<file path="src/rtl/pc_sequencer.sv">
// rtl/pc_sequencer.sv - instruction-fetch sequencer generating every 8-bit PC control strobe
//
// Inputs : seq_clk, seq_rst_n (async, active low), seq_start, seq_halt_req,
//          mem_ready, ir_in[15:0], flag_z, exec_done
// Outputs: pc_rd_en, pc_wr_en, pc_count, pc_dir, pc_load_sel, mem_rd_req,
//          ir_load, exec_start, seq_busy, seq_halted, seq_fault
// All outputs are flops loaded from a decode of the next state, so each one
// is high exactly while the FSM sits in the state that owns it.
module pc_sequencer #(
  parameter int MEM_TIMEOUT = 15,
  parameter int OPC_W       = 4
) (
  input  logic        seq_clk,
  input  logic        seq_rst_n,
  input  logic        seq_start,
  input  logic        seq_halt_req,
  input  logic        mem_ready,
  input  logic [15:0] ir_in,
  input  logic        flag_z,
  input  logic        exec_done,
  output logic        pc_rd_en,
  output logic        pc_wr_en,
  output logic        pc_count,
  output logic        pc_dir,
  output logic        pc_load_sel,
  output logic        mem_rd_req,
  output logic        ir_load,
  output logic        exec_start,
  output logic        seq_busy,
  output logic        seq_halted,
  output logic        seq_fault
);

  typedef enum logic [3:0] {
    S_IDLE, S_FETCH, S_MEMWAIT, S_LOADIR, S_DECODE, S_OPFETCH, S_OPWAIT,
    S_JLOAD, S_BRLOAD, S_STEP, S_EXEC, S_EXWAIT, S_HALT, S_FAULT
  } state_t;

  localparam logic [7:0]       TO_LAST   = 8'(MEM_TIMEOUT - 1);
  localparam logic [OPC_W-1:0] OPC_HALT  = OPC_W'(4'hF);
  localparam logic [OPC_W-1:0] OPC_JMP   = OPC_W'(4'hE);
  localparam logic [OPC_W-1:0] OPC_BRZ   = OPC_W'(4'hD);
  localparam logic [OPC_W-1:0] OPC_BSTEP = OPC_W'(4'hC);

  state_t           state, nxt;
  logic [7:0]       to_cnt, to_nxt;
  logic [3:0]       step_cnt, step_nxt;
  logic             fetch_halt, fetch_halt_d;
  logic             rd_d, wr_d, cnt_d, dir_d, lsel_d, mrq_d, irl_d, exs_d;
  logic             busy_d, halted_d, fault_d;
  logic [OPC_W-1:0] opcode;
  logic             ir_unused;

  assign opcode    = ir_in[15 -: OPC_W];
  assign ir_unused = ^ir_in[15-OPC_W:4];

  always_comb begin
    nxt          = state;
    to_nxt       = to_cnt;
    step_nxt     = step_cnt;
    rd_d         = 1'b0;
    wr_d         = 1'b0;
    cnt_d        = 1'b0;
    dir_d        = 1'b0;
    lsel_d       = 1'b0;
    mrq_d        = 1'b0;
    irl_d        = 1'b0;
    exs_d        = 1'b0;
    halted_d     = 1'b0;
    fault_d      = 1'b0;
    fetch_halt_d = 1'b0;

    case (state)
      S_IDLE, S_HALT, S_FAULT: if (seq_start) nxt = S_FETCH;
      // The halt decision was captured on the way into FETCH so that the
      // registered pc_rd_en could already be withheld for this cycle.
      S_FETCH: nxt = fetch_halt ? S_HALT : S_MEMWAIT;
      S_MEMWAIT, S_OPWAIT: begin
        // mem_ready is tested first so it wins over a simultaneous timeout.
        if (mem_ready) begin
          nxt    = (state == S_MEMWAIT) ? S_LOADIR : S_JLOAD;
          to_nxt = 8'd0;
        end else if (to_cnt == TO_LAST) begin
          nxt    = S_FAULT;
          to_nxt = 8'd0;
        end else begin
          to_nxt = to_cnt + 8'd1;
        end
      end
      S_LOADIR: nxt = S_DECODE;
      S_DECODE: begin
        if (opcode == OPC_HALT)      nxt = S_HALT;
        else if (opcode == OPC_JMP)  nxt = S_OPFETCH;
        else if (opcode == OPC_BRZ)  nxt = flag_z ? S_BRLOAD : S_FETCH;
        else if (opcode == OPC_BSTEP) begin
          if (!flag_z && ir_in[3:0] != 4'd0) begin
            nxt      = S_STEP;
            step_nxt = ir_in[3:0];
          end else begin
            nxt = S_FETCH;
          end
        end else begin
          nxt = S_EXEC;
        end
      end
      S_OPFETCH:         nxt = S_OPWAIT;
      S_JLOAD, S_BRLOAD: nxt = S_FETCH;
      S_STEP: begin
        step_nxt = step_cnt - 4'd1;
        if (step_cnt == 4'd1) nxt = S_FETCH;
      end
      S_EXEC:   nxt = S_EXWAIT;
      S_EXWAIT: if (exec_done) nxt = S_FETCH;
      default:  nxt = S_IDLE;
    endcase

    case (nxt)
      S_FETCH: begin
        rd_d         = !seq_halt_req;
        fetch_halt_d = seq_halt_req;
      end
      S_MEMWAIT, S_OPWAIT: mrq_d = 1'b1;
      S_LOADIR: begin
        irl_d = 1'b1;
        cnt_d = 1'b1;
      end
      S_OPFETCH: rd_d = 1'b1;
      S_JLOAD:   wr_d = 1'b1;
      S_BRLOAD: begin
        wr_d   = 1'b1;
        lsel_d = 1'b1;
      end
      S_STEP: begin
        cnt_d = 1'b1;
        dir_d = 1'b1;
      end
      S_EXEC:  exs_d    = 1'b1;
      S_HALT:  halted_d = 1'b1;
      S_FAULT: fault_d  = 1'b1;
      default: ;
    endcase
    busy_d = (nxt != S_IDLE) && (nxt != S_HALT) && (nxt != S_FAULT);
  end

  always_ff @(posedge seq_clk or negedge seq_rst_n) begin
    if (!seq_rst_n) begin
      state       <= S_IDLE;
      to_cnt      <= 8'd0;
      step_cnt    <= 4'd0;
      fetch_halt  <= 1'b0;
      pc_rd_en    <= 1'b0;
      pc_wr_en    <= 1'b0;
      pc_count    <= 1'b0;
      pc_dir      <= 1'b0;
      pc_load_sel <= 1'b0;
      mem_rd_req  <= 1'b0;
      ir_load     <= 1'b0;
      exec_start  <= 1'b0;
      seq_busy    <= 1'b0;
      seq_halted  <= 1'b0;
      seq_fault   <= 1'b0;
    end else begin
      state       <= nxt;
      to_cnt      <= to_nxt;
      step_cnt    <= step_nxt;
      fetch_halt  <= fetch_halt_d;
      pc_rd_en    <= rd_d;
      pc_wr_en    <= wr_d;
      pc_count    <= cnt_d;
      pc_dir      <= dir_d;
      pc_load_sel <= lsel_d;
      mem_rd_req  <= mrq_d;
      ir_load     <= irl_d;
      exec_start  <= exs_d;
      seq_busy    <= busy_d;
      seq_halted  <= halted_d;
      seq_fault   <= fault_d;
    end
  end

endmodule

</file>
<file path="config.mk">
export PLATFORM = asap7
export DESIGN_NAME = pc_sequencer
export DESIGN_NICKNAME = d
export VERILOG_FILES = /design/src/rtl/pc_sequencer.sv
export SDC_FILE = /design/constraint.sdc
export NUM_CORES = 1
export LEC_CHECK = 0
export ABC_CLOCK_PERIOD_IN_PS = 260
export BUFFER_PORTS_ARGS = -buffer_cell BUFx2_ASAP7_75t_R
export CAP_MARGIN = 0
export CORE_MARGIN = 0.75
export CORE_UTILIZATION = 45
export CORNER = BC
export CTS_BUF_LIST = BUFx4_ASAP7_75t_R BUFx8_ASAP7_75t_R
export CTS_CLUSTER_SIZE = 20
export DETAILED_ROUTE_END_ITERATION = 7
export GPL_ROUTABILITY_DRIVEN = 0
export GPL_TIMING_DRIVEN = 0
export PLACE_DENSITY = 0.78
export SLEW_MARGIN = 20
export SYNTH_ARGS = -nofsm -noshare
export SYNTH_HDL_FRONTEND = slang
export SYNTH_SLANG_ARGS = --single-unit
export TNS_END_PERCENT = 50
</file>
<file path="constraint.sdc">
# times in ps, capacitances in fF
create_clock -name seq_clk -period 260 [get_ports seq_clk]
set_clock_uncertainty 10 [all_clocks]
set_input_delay 26 -clock seq_clk [delete_from_list [all_inputs] [get_ports seq_clk]]
set_output_delay 26 -clock seq_clk [all_outputs]
set_load 3 [all_outputs]
</file>
== Yosys cells after proc, flatten, opt, wreduce, memory -nomap -nowiden ==
Cells that the tools add are included.
Widths: inputs -> output; s select.

* Register bits: 28
* Input bits: 23

* Add/sub/neg operators: 2
* Equality and inequality tests: 37
* Multiplexer cells: 33
* Reduce and logical (&&, ||, !) cells: 16

{| class="wikitable"
|+ Operators with widths
! kind !! number
|-
| $mux 4 || 17
|-
| $eq 4x4->1 const B || 15
|-
| $pmux 4 s10 || 1
|-
| $eq 4x3->1 const B || 7
|-
| $eq 4x2->1 const B || 4
|-
| $mux 8 || 2
|-
| $eq 4x1->1 const B || 3
|-
| $mux 1 || 10
|-
| $ne 2x2->1 const B || 5
|-
| $reduce_or 2->1 || 5
|-
| $add 8x1->8 const B || 1
|-
| $eq 8x4->1 const B || 1
|-
| $ne 4x4->1 const B || 2
|-
| $pmux 4 s2 || 1
|-
| $reduce_bool 4->1 || 2
|-
| $reduce_and 6->1 || 1
|-
| $logic_not 4->1 || 1
|-
| $sub 4x1->4 const B || 1
|-
| $logic_and 1x1->1 || 3
|-
| $mux 3 || 1
|-
| $reduce_or 3->1 || 1
|-
| $logic_not 1->1 || 2
|-
| $pmux 1 s2 || 1
|-
| $reduce_bool 2->1 || 1
|}

== Depth between registers and ports, before layout ==
Gate-level depths: netlist of run 1.

* Depth after elaboration: 11
* Mapped depth: 8

== Worst setup path before layout of run 1 ==
No wires, ideal clock.

* Kind: reg2reg
* Start point: reg state[1]
* End point: reg to_cnt[7]
* Arrival time: 198.8 ps
* Required time: 235.4 ps
* Path slack: 36.6 ps
* Cell stages (with the launch flop): 7
* Buffers on the path: 1
* Clock period less this slack: 223.4 ps
* Cells stage by stage: DFFASRHQNx1 -> BUFx6f -> OR5x1 -> OR3x1 -> OR2x2 -> XOR2x2 -> AND2x2

* Longest elaborated chain between the ends: 2
* Elaborated cells on any way between the ends: 3
* Those cells by class: eq/ne (2); reduce/logical (1)

{| class="wikitable"
|+ RTL lines
! what !! line !! RTL
|-
| start: declaration || 45 || <nowiki>state_t state, nxt;</nowiki>
|-
| start signal: assignment || 163 || <nowiki>state <= nxt;</nowiki>
|-
| $eq 4x2->1 or $eq 4x3->1 (tied branches) || 73 || <nowiki>case (state)</nowiki>
|-
| $reduce_or 2->1 (*) || 73 ||
|-
| end signal: assignment || 164 || <nowiki>to_cnt <= to_nxt;</nowiki>
|-
| end: declaration || 46 || <nowiki>logic [7:0] to_cnt, to_nxt;</nowiki>
|}

Mark *: on every way between the ends. The rest lies on a longest branch, timed or not.
A chain may end at the register's enable or synchronous reset.

== Final worst setup path of run 1 ==
Same ends and word-level chain as after synthesis.

==> impl_metrics.tcl, run 1 <==
set metrics [dict create \
    fin_crit_sh 0.917 \
    synth.distinct_cells 37 \
    grt_pass1_vias 1629 \
    outcome "complete, no violations" \
    fmax_mhz 4190 \
    drt-vias-per-instance 5.88 \
    critical_path.max_stage_delay_ps 60 \
    io_buffer_count 25 \
    cp_cell_sequence "BUFx6f -> OR5x1 -> OR3x1 -> OR2x2 -> XOR2x2 -> AND2x2" \
    hold_ws_ps 2.44 \
    synth_comb_area_leader "simple AND/OR/NAND/NOR gates" \
    clkPwrFrac 0.107 \
    design_area_sq_um 29.4 \
    cell_internal_pwr_mw 0.436 \
    vias 1676 \
    dp_cells 269 \
    synthFlopType "DFFASRHQNx1" \
    syn_inst 165 \
    clk_latency_ps 41 \
    cts_root_buffer "BUFx4" \
    cpLargestDelayFamily "simple AND/OR/NAND/NOR gates" \
    wl_per_cell_microns 1.35 \
    switching_power_mw 0.324 \
    post_dp_cell_area_sq_um 28.2 \
    die_area_sq_um 76.5 \
    netSwitchingFraction 0.427 \
    tightest_slew_ps 74.5 \
    cts_buffers 3 \
    drtIter0Drc 28 \
    min_path_type "in -> reg" \
    synth_top_area_frac 0.449 \
    ir_worst_vdd_v 0.00744 \
    synth-compound-area-share 0.140 \
    yosysWarnings 1 \
    clock-sinks 28 \
    cap_violations 0 \
    routed_wl_microns 384 \
    coreArea_sq_um 50.8 \
    synthArstFlopShare 1.00 \
    antenna_cells 0 \
    pwr_density_cell_mw_per_mm2 25800 \
    cp-start-kind "register" \
    total_leakage_power_nw 14.4 \
    syn_area_per_cell_sq_um 0.143 \
    gr-total-overflow 0 \
    rsz0062_at_grt "no" \
    rows 26 \
    grt_pass1_wl_microns 670 \
    cp_max_fo 10 \
    relSlewSlack 0.767 \
    cts_tree "built" \
    period_minus_slack_ps 239 \
    synth-seq-cells 28 \
    drc 0 \
    cp.arrival_ps 260 \
    instances_no_fill 285 \
    finalHoldViolCount 0 \
    grt_start_max_net_pins 17 \
    htreeDepth 1 \
    synth_area_sq_um 23.6 \
    die_y_microns 8.75 \
    p_seq_frac 0.313 \
    fp.dieW_microns 8.75 \
    ioPinCount 34 \
    netlist_top_cells_area "DFFASRHQNx1 (45%), INVx1 (5.2%), AND3x1 (4.1%)" \
    path_class "reg -> reg" \
    cp_slowest_cell "DFFASRHQNx1" \
    path_buf_inv 1 \
    drt_first_pass_iters 4 \
    hpwl_microns 286 \
    antenna_left 0 \
    nFillCells 283 \
    setup_viol 0 \
    synth_top_area_cell "DFFASRHQNx1" \
    slew_violations 0 \
    cts.path.max_buffers 2 \
    cp_data_required_time_ps 281 \
    endpoint_kind "register" \
    final_layout_size_suffix_gt1_frac 0.361 \
    clkTransAtPathRegs_ps 22 \
    synth_seq_area_share 0.449 \
    yosys.area_share.adder 0 \
    pwr-share-comb 0.580 \
    synth_xor_area_frac 0.0345 \
    fin_setup_tns_ps 0 \
    synth-simple-area-share 0.267 \
    gr-usage-all-layers 0.0673 \
    start_util 0.465 \
    area_growth_syn_to_layout_pct 24.4 \
    cts_resized 0 \
    nets 257 \
]
-- final cells by class --
| cell class | instances | area [sq um] | share of cell area |
|---|---|---|---|
| Buffer | 5 | 0.729 | 0.0248 |
| Clock buffer | 3 | 0.306 | 0.0104 |
| Clock inverter | 1 | 0.0729 | 0.00248 |
| Inverter | 35 | 1.81 | 0.0615 |
| Multi-Input combinational cell | 96 | 10.4 | 0.355 |
| Sequential cell | 28 | 10.6 | 0.361 |
| Tap cell | 52 | 1.52 | 0.0516 |
| Tie cell | 28 | 1.22 | 0.0416 |
| Timing Repair Buffer | 37 | 2.70 | 0.0917 |
-- stage by stage --
step	total power, mW	setup slack, ps	util
after floorplan	0.619	36.6	-
after global placement	0.676	26.7	0.554
after detailed placement	0.680	26.1	0.554
after CTS	0.762	23.7	0.579
after global routing	0.792	17.2	0.579
final	0.760	21.5	0.579
-- tightest hold or removal path, delay by kind of cell --
kind / cells / cell delay, ps
buffers and inverters: 2 / 24
AO/OA/AOI/OAI: 1 / 18
-- path summary, 6_finish.rpt --
path	slack [ps]	endpoint	from	depth (start not counted)
min in group asynchronous	11	state[2]	seq_rst_n	4
max in group asynchronous	180	step_cnt[2]	seq_rst_n	5
hold / removal	2	step_cnt[0]	ir_in[0]	3
hold reg to reg	37	step_cnt[1]	step_cnt[1]	1
setup reg to reg	21	to_cnt[7]	state[1]	6
setup / recovery	21	to_cnt[7]	state[1]	6
-- metal layers --
layer  GRT usage  vias to the layer above  routed length, microns
M7             0                        -                       0
M6             0                        0                       0
M5        0.0310                        0                      20
M4        0.0123                       23                      25
M3         0.138                       87                     197
M2         0.147                      903                     140
M1             -                      663                       -
-- cells by family (layout without fill, tap and decap cells) --
logic type / count (synthesis) / count (layout)
AND/OR/NAND/NOR: 63 / 63
XOR/XNOR: 5 / 5
flip-flops: 28 / 28
other: 1 / 28
buffers and inverters: 40 / 81
AO/OA/AOI/OAI: 28 / 28
-- power groups by stage --
stage	clock network, mW	logic, mW	registers [mW]
floorplan	0	0.381	0.239
global placement	0	0.434	0.243
detailed placement	0	0.437	0.243
CTS	0.0814	0.442	0.238
global route	0.0865	0.464	0.242
finish	0.0809	0.441	0.238
-- placed cells by master, fill, tap and decap left out, types with 4 or more instances in the layout --
cell and count:
AND2x2 5, OA211x2 5, DFFASRHQNx1 28, AND3x1 11, OR2x2 5, OR4x1 6
OR3x1 7, BUFx6f 5, NOR2x1 6, TIEHIx1 28, NAND2x1 7, BUFx2 37
AO32x1 4, AO21x1 5, INVx1 28
-- sequential cells by signal (all words and copies together) (netlist names) --
name and count:
seq_halted 1, fetch_halt 1, seq_busy 1, mem_rd_req 1
pc_rd_en 1, seq_fault 1, pc_load_sel 1, pc_dir 1
pc_count 1, ir_load 1, pc_wr_en 1, state 4
step_cnt 4, to_cnt 8, exec_start 1
-- what timing repair did --
action / CTS / global route
hold buffers: 12 / 0
setup buffers: 0 / 0
hold endpoints to repair: 36 / 0
endpoints found under the setup margin: 0 / 0
-- Yosys cell counts (3+ instances only) --
cell type / n
DFFASRHQNx1: 28
INVx1: 28
AND3x1: 11
NAND2x1: 7
OR3x1: 7
NOR2x1: 6
OR4x1: 6
AND2x2: 5
AO21x1: 5
BUFx6f: 5
OA211x2: 5
OR2x2: 5
AO32x1: 4
AND2x4: 3
AND4x2: 3
AOI21x1: 3
INVx4: 3
OAI21x1: 3
(Power assumes the default switching activity.)
==> run 2: changes to the inputs <==
--- a/config.mk
+++ b/config.mk
@@ -6,7 +6,6 @@
 export NUM_CORES = 1
 export LEC_CHECK = 0
 export ABC_CLOCK_PERIOD_IN_PS = 260
-export BUFFER_PORTS_ARGS = -buffer_cell BUFx2_ASAP7_75t_R
 export CAP_MARGIN = 0
 export CORE_MARGIN = 0.75
 export CORE_UTILIZATION = 45
@@ -14,9 +13,10 @@
 export CTS_BUF_LIST = BUFx4_ASAP7_75t_R BUFx8_ASAP7_75t_R
 export CTS_CLUSTER_SIZE = 20
 export DETAILED_ROUTE_END_ITERATION = 7
+export DONT_BUFFER_PORTS = 1
 export GPL_ROUTABILITY_DRIVEN = 0
 export GPL_TIMING_DRIVEN = 0
-export PLACE_DENSITY = 0.78
+export PLACE_DENSITY = 0.72
 export SLEW_MARGIN = 20
 export SYNTH_ARGS = -nofsm -noshare
 export SYNTH_HDL_FRONTEND = slang
==> impl_metrics.tcl, run 2 (synthesis gave the netlist of run 1 again) <==
set metrics [dict create \
    outcome "complete, no violations" \
    post_dp_cell_area_sq_um 26.3 \
    drc 0 \
    tightest_slew_ps 77.0 \
    vias 1649 \
    nets 242 \
    cp_slowest_cell "DFFASRHQNx1" \
    timing.rr.start "state[1]" \
    cts.path.max_buffers 2 \
    clock-sinks 28 \
    endpoint_kind "register" \
    cp_data_required_time_ps 291 \
    hold_ws_ps 2.80 \
    top_regs "to_cnt: 8 flops, state: 4 flops, step_cnt: 4 flops" \
    coreArea_sq_um 50.8 \
    final_cell_mix "INVx1 (28), DFFASRHQNx1 (28), TIEHIx1 (28), BUFx2 (22), AND3x1 (11)" \
    drt-vias-per-instance 6.11 \
    antenna_left 0 \
    cts_buffers 3 \
    fin_crit_sh 0.915 \
    start_util 0.465 \
    relSlewSlack 0.759 \
    drt-m2-wl_microns 145 \
    max_flop_register "to_cnt" \
    dr_wl_m3_microns 213 \
    cpMostUsedCell "AO33x2" \
    period_minus_slack_ps 238 \
    path_buf_inv 3 \
    cts_resized 0 \
    multi_input_area_sq_um 10.4 \
    r2r_end "pc_count" \
    drt_first_pass_iters 3 \
    finalHoldViolCount 0 \
    cp.arrival_ps 268 \
    fin_setup_tns_ps 0 \
    clkTransAtPathRegs_ps 22 \
    wl_per_cell_microns 1.50 \
    reg2regPathDepth 7 \
    postCtsSetupBuffers 0 \
    rsz0062_at_grt "no" \
    fmax_mhz 4200 \
    cpLargestDelayFamily "compound AO/OA/AOI/OAI gates" \
    r2r_setup_slack_ps 22 \
    fp.dieW_microns 8.75 \
    cp_cell_sequence "BUFx6f -> AND4x2 -> AO33x2 -> AOI211x1 -> INVx3 -> AO33x2 -> BUFx2" \
    cts_root_buffer "BUFx4" \
    die_area_sq_um 76.5 \
    total_leakage_power_nw 13.7 \
    ff_latch_area_sq_um 10.6 \
    gr-usage-all-layers 0.0713 \
    clk_latency_ps 41 \
    route.m4.wl_microns 24 \
    setup_viol 0 \
    hpwl_microns 303 \
    grt_pass1_wl_microns 696 \
    cap_violations 0 \
    rows 26 \
    routed_wl_microns 406 \
    cp-start-kind "register" \
    final_layout_size_suffix_gt1_frac 0.317 \
    gr-total-overflow 0 \
    cp_max_fo 10 \
    pwr_density_cell_mw_per_mm2 26600 \
    nFillCells 287 \
    grt_pass1_vias 1659 \
    largest_reg_flops 8 \
    grt_start_max_net_pins 23 \
    antenna_cells 0 \
    drtIter0Drc 26 \
    area_growth_syn_to_layout_pct 19.8 \
    slew_violations 0 \
    die_y_microns 8.75 \
    design_area_sq_um 28.3 \
    ioPinCount 34 \
    htreeDepth 1 \
    path_class "reg -> reg" \
    critical_path.max_stage_delay_ps 59 \
    min_path_type "in -> async" \
    cp.depth 7 \
    cts_tree "built" \
    ir_worst_vdd_v 0.00550 \
    io_buffer_count 0 \
]
run 2: cell types whose count changed in the layout (fill, tap and decap cells not counted), sizes merged:
cell,change
BUF,-15
run 2: how the worst max path moves through the flow:
stage | startpoint | endpoint
after floorplan | state[1] | to_cnt[7]
after global placement | state[1] | to_cnt[7]
after detailed placement | state[1] | to_cnt[7]
after CTS | state[1] | pc_count
after global routing | state[1] | pc_count
final | state[1] | pc_count
run 2: timing repair:
item                                   in CTS  in global routing
hold buffers                               21                  1
setup endpoints to repair                   0                  0
endpoints found under the hold margin      41                  1
run 2: per-stage QoR:
| stage | power [mW] | instances | setup WS, ps | utilization |
|---|---|---|---|---|
| after global placement | 0.652 | 244 | 26.8 | 0.518 |
| after global routing | 0.787 | 270 | 15.2 | 0.557 |
| after CTS | 0.757 | 269 | 22.1 | 0.556 |
| after detailed placement | 0.656 | 244 | 26.9 | 0.518 |
| after floorplan | 0.619 | 192 | 36.6 | - |
| final | 0.754 | 270 | 22.2 | 0.557 |
run 2: report_power, final:
| part | total [mW] | internal [mW] | leakage, nW | switching, mW |
|---|---|---|---|---|
| combinational | 0.435 | 0.198 | 10.4 | 0.237 |
| sequential | 0.239 | 0.203 | 3.00 | 0.0357 |
| clock | 0.0802 | 0.0302 | 0.277 | 0.0501 |
| total | 0.754 | 0.431 | 13.7 | 0.323 |
run 2: area by class of cell:
class                           count  area share
Timing Repair Buffer               22      0.0566
Clock buffer                        3      0.0108
Tap cell                           52      0.0536
Sequential cell                    28       0.375
Tie cell                           28      0.0433
Multi-Input combinational cell     96       0.369
Clock inverter                      1     0.00257
Inverter                           35      0.0639
Buffer                              5      0.0257
run 2: worst min-delay path, stage by stage:
cell	delay, ps
BUFx2	10
BUFx2	11
BUFx2	11
BUFx2	19
run 2: per-layer routing:
| metal | track usage | vias to the layer above | share of wire |
|---|---|---|---|
| M1 | - | 633 | - |
| M2 | 0.153 | 911 | 0.36 |
| M3 | 0.149 | 78 | 0.52 |
| M4 | 0.0129 | 27 | 0.059 |
| M5 | 0.0333 | 0 | 0.057 |
| M6 | 0 | 0 | 0 |
| M7 | 0 | - | 0 |
==> run 3: changes to the inputs <==
--- a/config.mk
+++ b/config.mk
@@ -5,10 +5,11 @@
 export SDC_FILE = /design/constraint.sdc
 export NUM_CORES = 1
 export LEC_CHECK = 0
+export ABC_AREA = 1
 export ABC_CLOCK_PERIOD_IN_PS = 260
 export CAP_MARGIN = 0
 export CORE_MARGIN = 0.75
-export CORE_UTILIZATION = 45
+export CORE_UTILIZATION = 60
 export CORNER = BC
 export CTS_BUF_LIST = BUFx4_ASAP7_75t_R BUFx8_ASAP7_75t_R
 export CTS_CLUSTER_SIZE = 20
@@ -16,7 +17,8 @@
 export DONT_BUFFER_PORTS = 1
 export GPL_ROUTABILITY_DRIVEN = 0
 export GPL_TIMING_DRIVEN = 0
-export PLACE_DENSITY = 0.72
+export MAX_ROUTING_LAYER = M5
+export PLACE_DENSITY = 0.88
 export SLEW_MARGIN = 20
 export SYNTH_ARGS = -nofsm -noshare
 export SYNTH_HDL_FRONTEND = slang
==> impl_metrics.tcl, run 3 <==
set metrics [dict create \
    cp.arrival_ps 262 \
    largest_reg_flops 8 \
    cts_root_buffer "BUFx4" \
    htreeDepth 1 \
    setup_ws_ps 18.2 \
    path_class "reg -> reg" \
    synth.distinct_cells 27 \
    outcome "complete, no violations" \
    drt_first_pass_iters 2 \
    hpwl_microns 338 \
    syn_inst 229 \
    postCtsSetupBuffers 0 \
    finalHoldViolCount 0 \
    cp_max_fo 7 \
    worstHoldPathCells 3 \
    pwr_density_cell_mw_per_mm2 27800 \
    synth_top_area_frac 0.361 \
    nFillCells 252 \
    netlist_top_cells_count "INVx1 (38), NOR2x1 (36), NAND2x1 (30), DFFASRHQNx1 (28)" \
    nets 304 \
    final_cell_mix "INVx1 (38), NOR2x1 (36), NAND2x1 (30), DFFASRHQNx1 (28), TIEHIx1 (28)" \
    coreArea_sq_um 47.0 \
    min_path_type "in -> reg" \
    area_growth_syn_to_layout_pct 15.2 \
    die_area_sq_um 72.3 \
    cp-start-kind "register" \
    rsz0062_at_grt "no" \
    ioPinCount 34 \
    drt-vias-per-instance 5.82 \
    timing.rr.start "state[1]" \
    routed_wl_microns 437 \
    hp-start "ir_in[0]" \
    final_layout_size_suffix_gt1_frac 0.257 \
    drc 0 \
    synth_seq_area_share 0.361 \
    fin_total_pwr_mw 0.943 \
    yosysMostFrequentCell "INVx1" \
    fin_setup_tns_ps 0 \
    worstHoldEndpoint "step_cnt[0]" \
    relSlewSlack 0.758 \
    tightest_slew_ps 77.4 \
    ir_worst_vdd_v 0.00879 \
    cts.path.max_buffers 2 \
    endpoint_kind "register" \
    grt_start_max_net_pins 20 \
    fp.dieW_microns 8.50 \
    design_area_sq_um 33.9 \
    rows 25 \
    r2r_end "pc_wr_en" \
    setup_viol 0 \
    wl_per_cell_microns 1.32 \
    drtIter0Drc 23 \
    gr-total-overflow 0 \
    clk_latency_ps 42 \
    synth_top_area_cell "DFFASRHQNx1" \
    syn_area_per_cell_sq_um 0.128 \
    slew_violations 0 \
    period_minus_slack_ps 242 \
    synthArstFlopShare 1.00 \
    total_leakage_power_nw 17.2 \
    r2r_setup_slack_ps 18 \
    gr-usage-all-layers 0.109 \
    reg2regPathDepth 9 \
    fin_crit_sh 0.930 \
    die_y_microns 8.50 \
    max_flop_register "to_cnt" \
    place_ws_ps 24.1 \
    cts_tree "built" \
    vias 1920 \
    fmax_mhz 4140 \
    post-route-util 0.721 \
    antenna_cells 0 \
    clkTransAtPathRegs_ps 22 \
    netlist_top_cells_area "DFFASRHQNx1 (36%), NOR2x1 (11%), NAND2x1 (8.9%)" \
    grt_pass1_wl_microns 751 \
    top_regs "to_cnt: 8 flops, state: 4 flops, step_cnt: 4 flops" \
    synth-seq-cells 28 \
    yosysWarnings 1 \
    post_dp_cell_area_sq_um 32.1 \
    antenna_left 0 \
    start_util 0.626 \
    cap_violations 0 \
    grt_pass1_vias 1819 \
    cts_resized 0 \
    cp_data_required_time_ps 280 \
    synth_area_sq_um 29.4 \
    cts_buffers 3 \
    final_common_cell "INVx1" \
    synthFlopType "DFFASRHQNx1" \
    io_buffer_count 0 \
    clock-sinks 28 \
]
-- run 3: area by class of cell --
cell class / count / area (sq um) / area share
plain buffers: 3 / 0.408 / 0.0120
inverters: 49 / 2.49 / 0.0735
tie cells: 28 / 1.22 / 0.0361
clock buffers: 3 / 0.306 / 0.00903
flip-flops and latches: 28 / 10.6 / 0.313
clock inverters: 1 / 0.0729 / 0.00215
multi-input cells: 148 / 15.9 / 0.468
repair buffers: 20 / 1.46 / 0.0430
well taps: 50 / 1.46 / 0.0430
-- run 3: power breakdown --
group | switching, mW | internal [mW] | leakage (nW) | total (mW)
clock network | 0.0495 | 0.0301 | 0.277 | 0.0796
registers | 0.0532 | 0.211 | 3.01 | 0.264
logic | 0.378 | 0.221 | 13.9 | 0.599
total | 0.481 | 0.462 | 17.2 | 0.943
-- run 3: stage by stage --
step,instances,hold WS (ps)
6_report,330,1.37
3_3_place_gp,306,-0.471
3_5_place_dp,306,-0.385
2_1_floorplan,256,-0.903
5_1_grt,330,0.357
4_1_cts,330,0.116
-- run 3: worst max path at each step --
stage               slack [ps]  startpoint       end
global route                10    state[1]  pc_wr_en
floorplan                   40    state[1]  pc_wr_en
finish                      18    state[1]  pc_wr_en
global placement            25    state[1]  pc_count
detailed placement          24    state[1]  pc_wr_en
CTS                         20    state[1]  pc_wr_en
-- run 3: cells by family after synthesis --
logic type             count (synthesis)  synth area share
XOR/XNOR                               4            0.0218
AND/OR/NAND/NOR                      113             0.391
AO/OA/AOI/OAI                         31             0.126
flip-flops                            28             0.361
other                                  1           0.00149
buffers and inverters                 52            0.0986
-- run 3: timing repair --
item                       4_1_cts  5_1_grt
setup endpoints to repair        0        0
hold endpoints to repair        44        0
hold buffers                    20        0
-- run 3: metal layers --
metal | up-vias | global-route usage | part of all wire | wire, microns
M1 | 766 | - | - | -
M2 | 1027 | 0.187 | 0.35 | 151
M3 | 108 | 0.177 | 0.51 | 225
M4 | 19 | 0.0155 | 0.096 | 42
M5 | 0 | 0.0251 | 0.039 | 17
M6 | 0 | - | 0 | 0
M7 | - | - | 0 | 0
-- run 3: worst max-delay path: stages (launching register included) --
cell and delay [ps]:
DFFASRHQNx1 73, INVx5 19, NAND2x2 11, NOR2x2 18, INVx5 12, AOI21x1 24
NOR2x2 23, NOR2x1 14, NAND3x1 11, NAND2x2 8
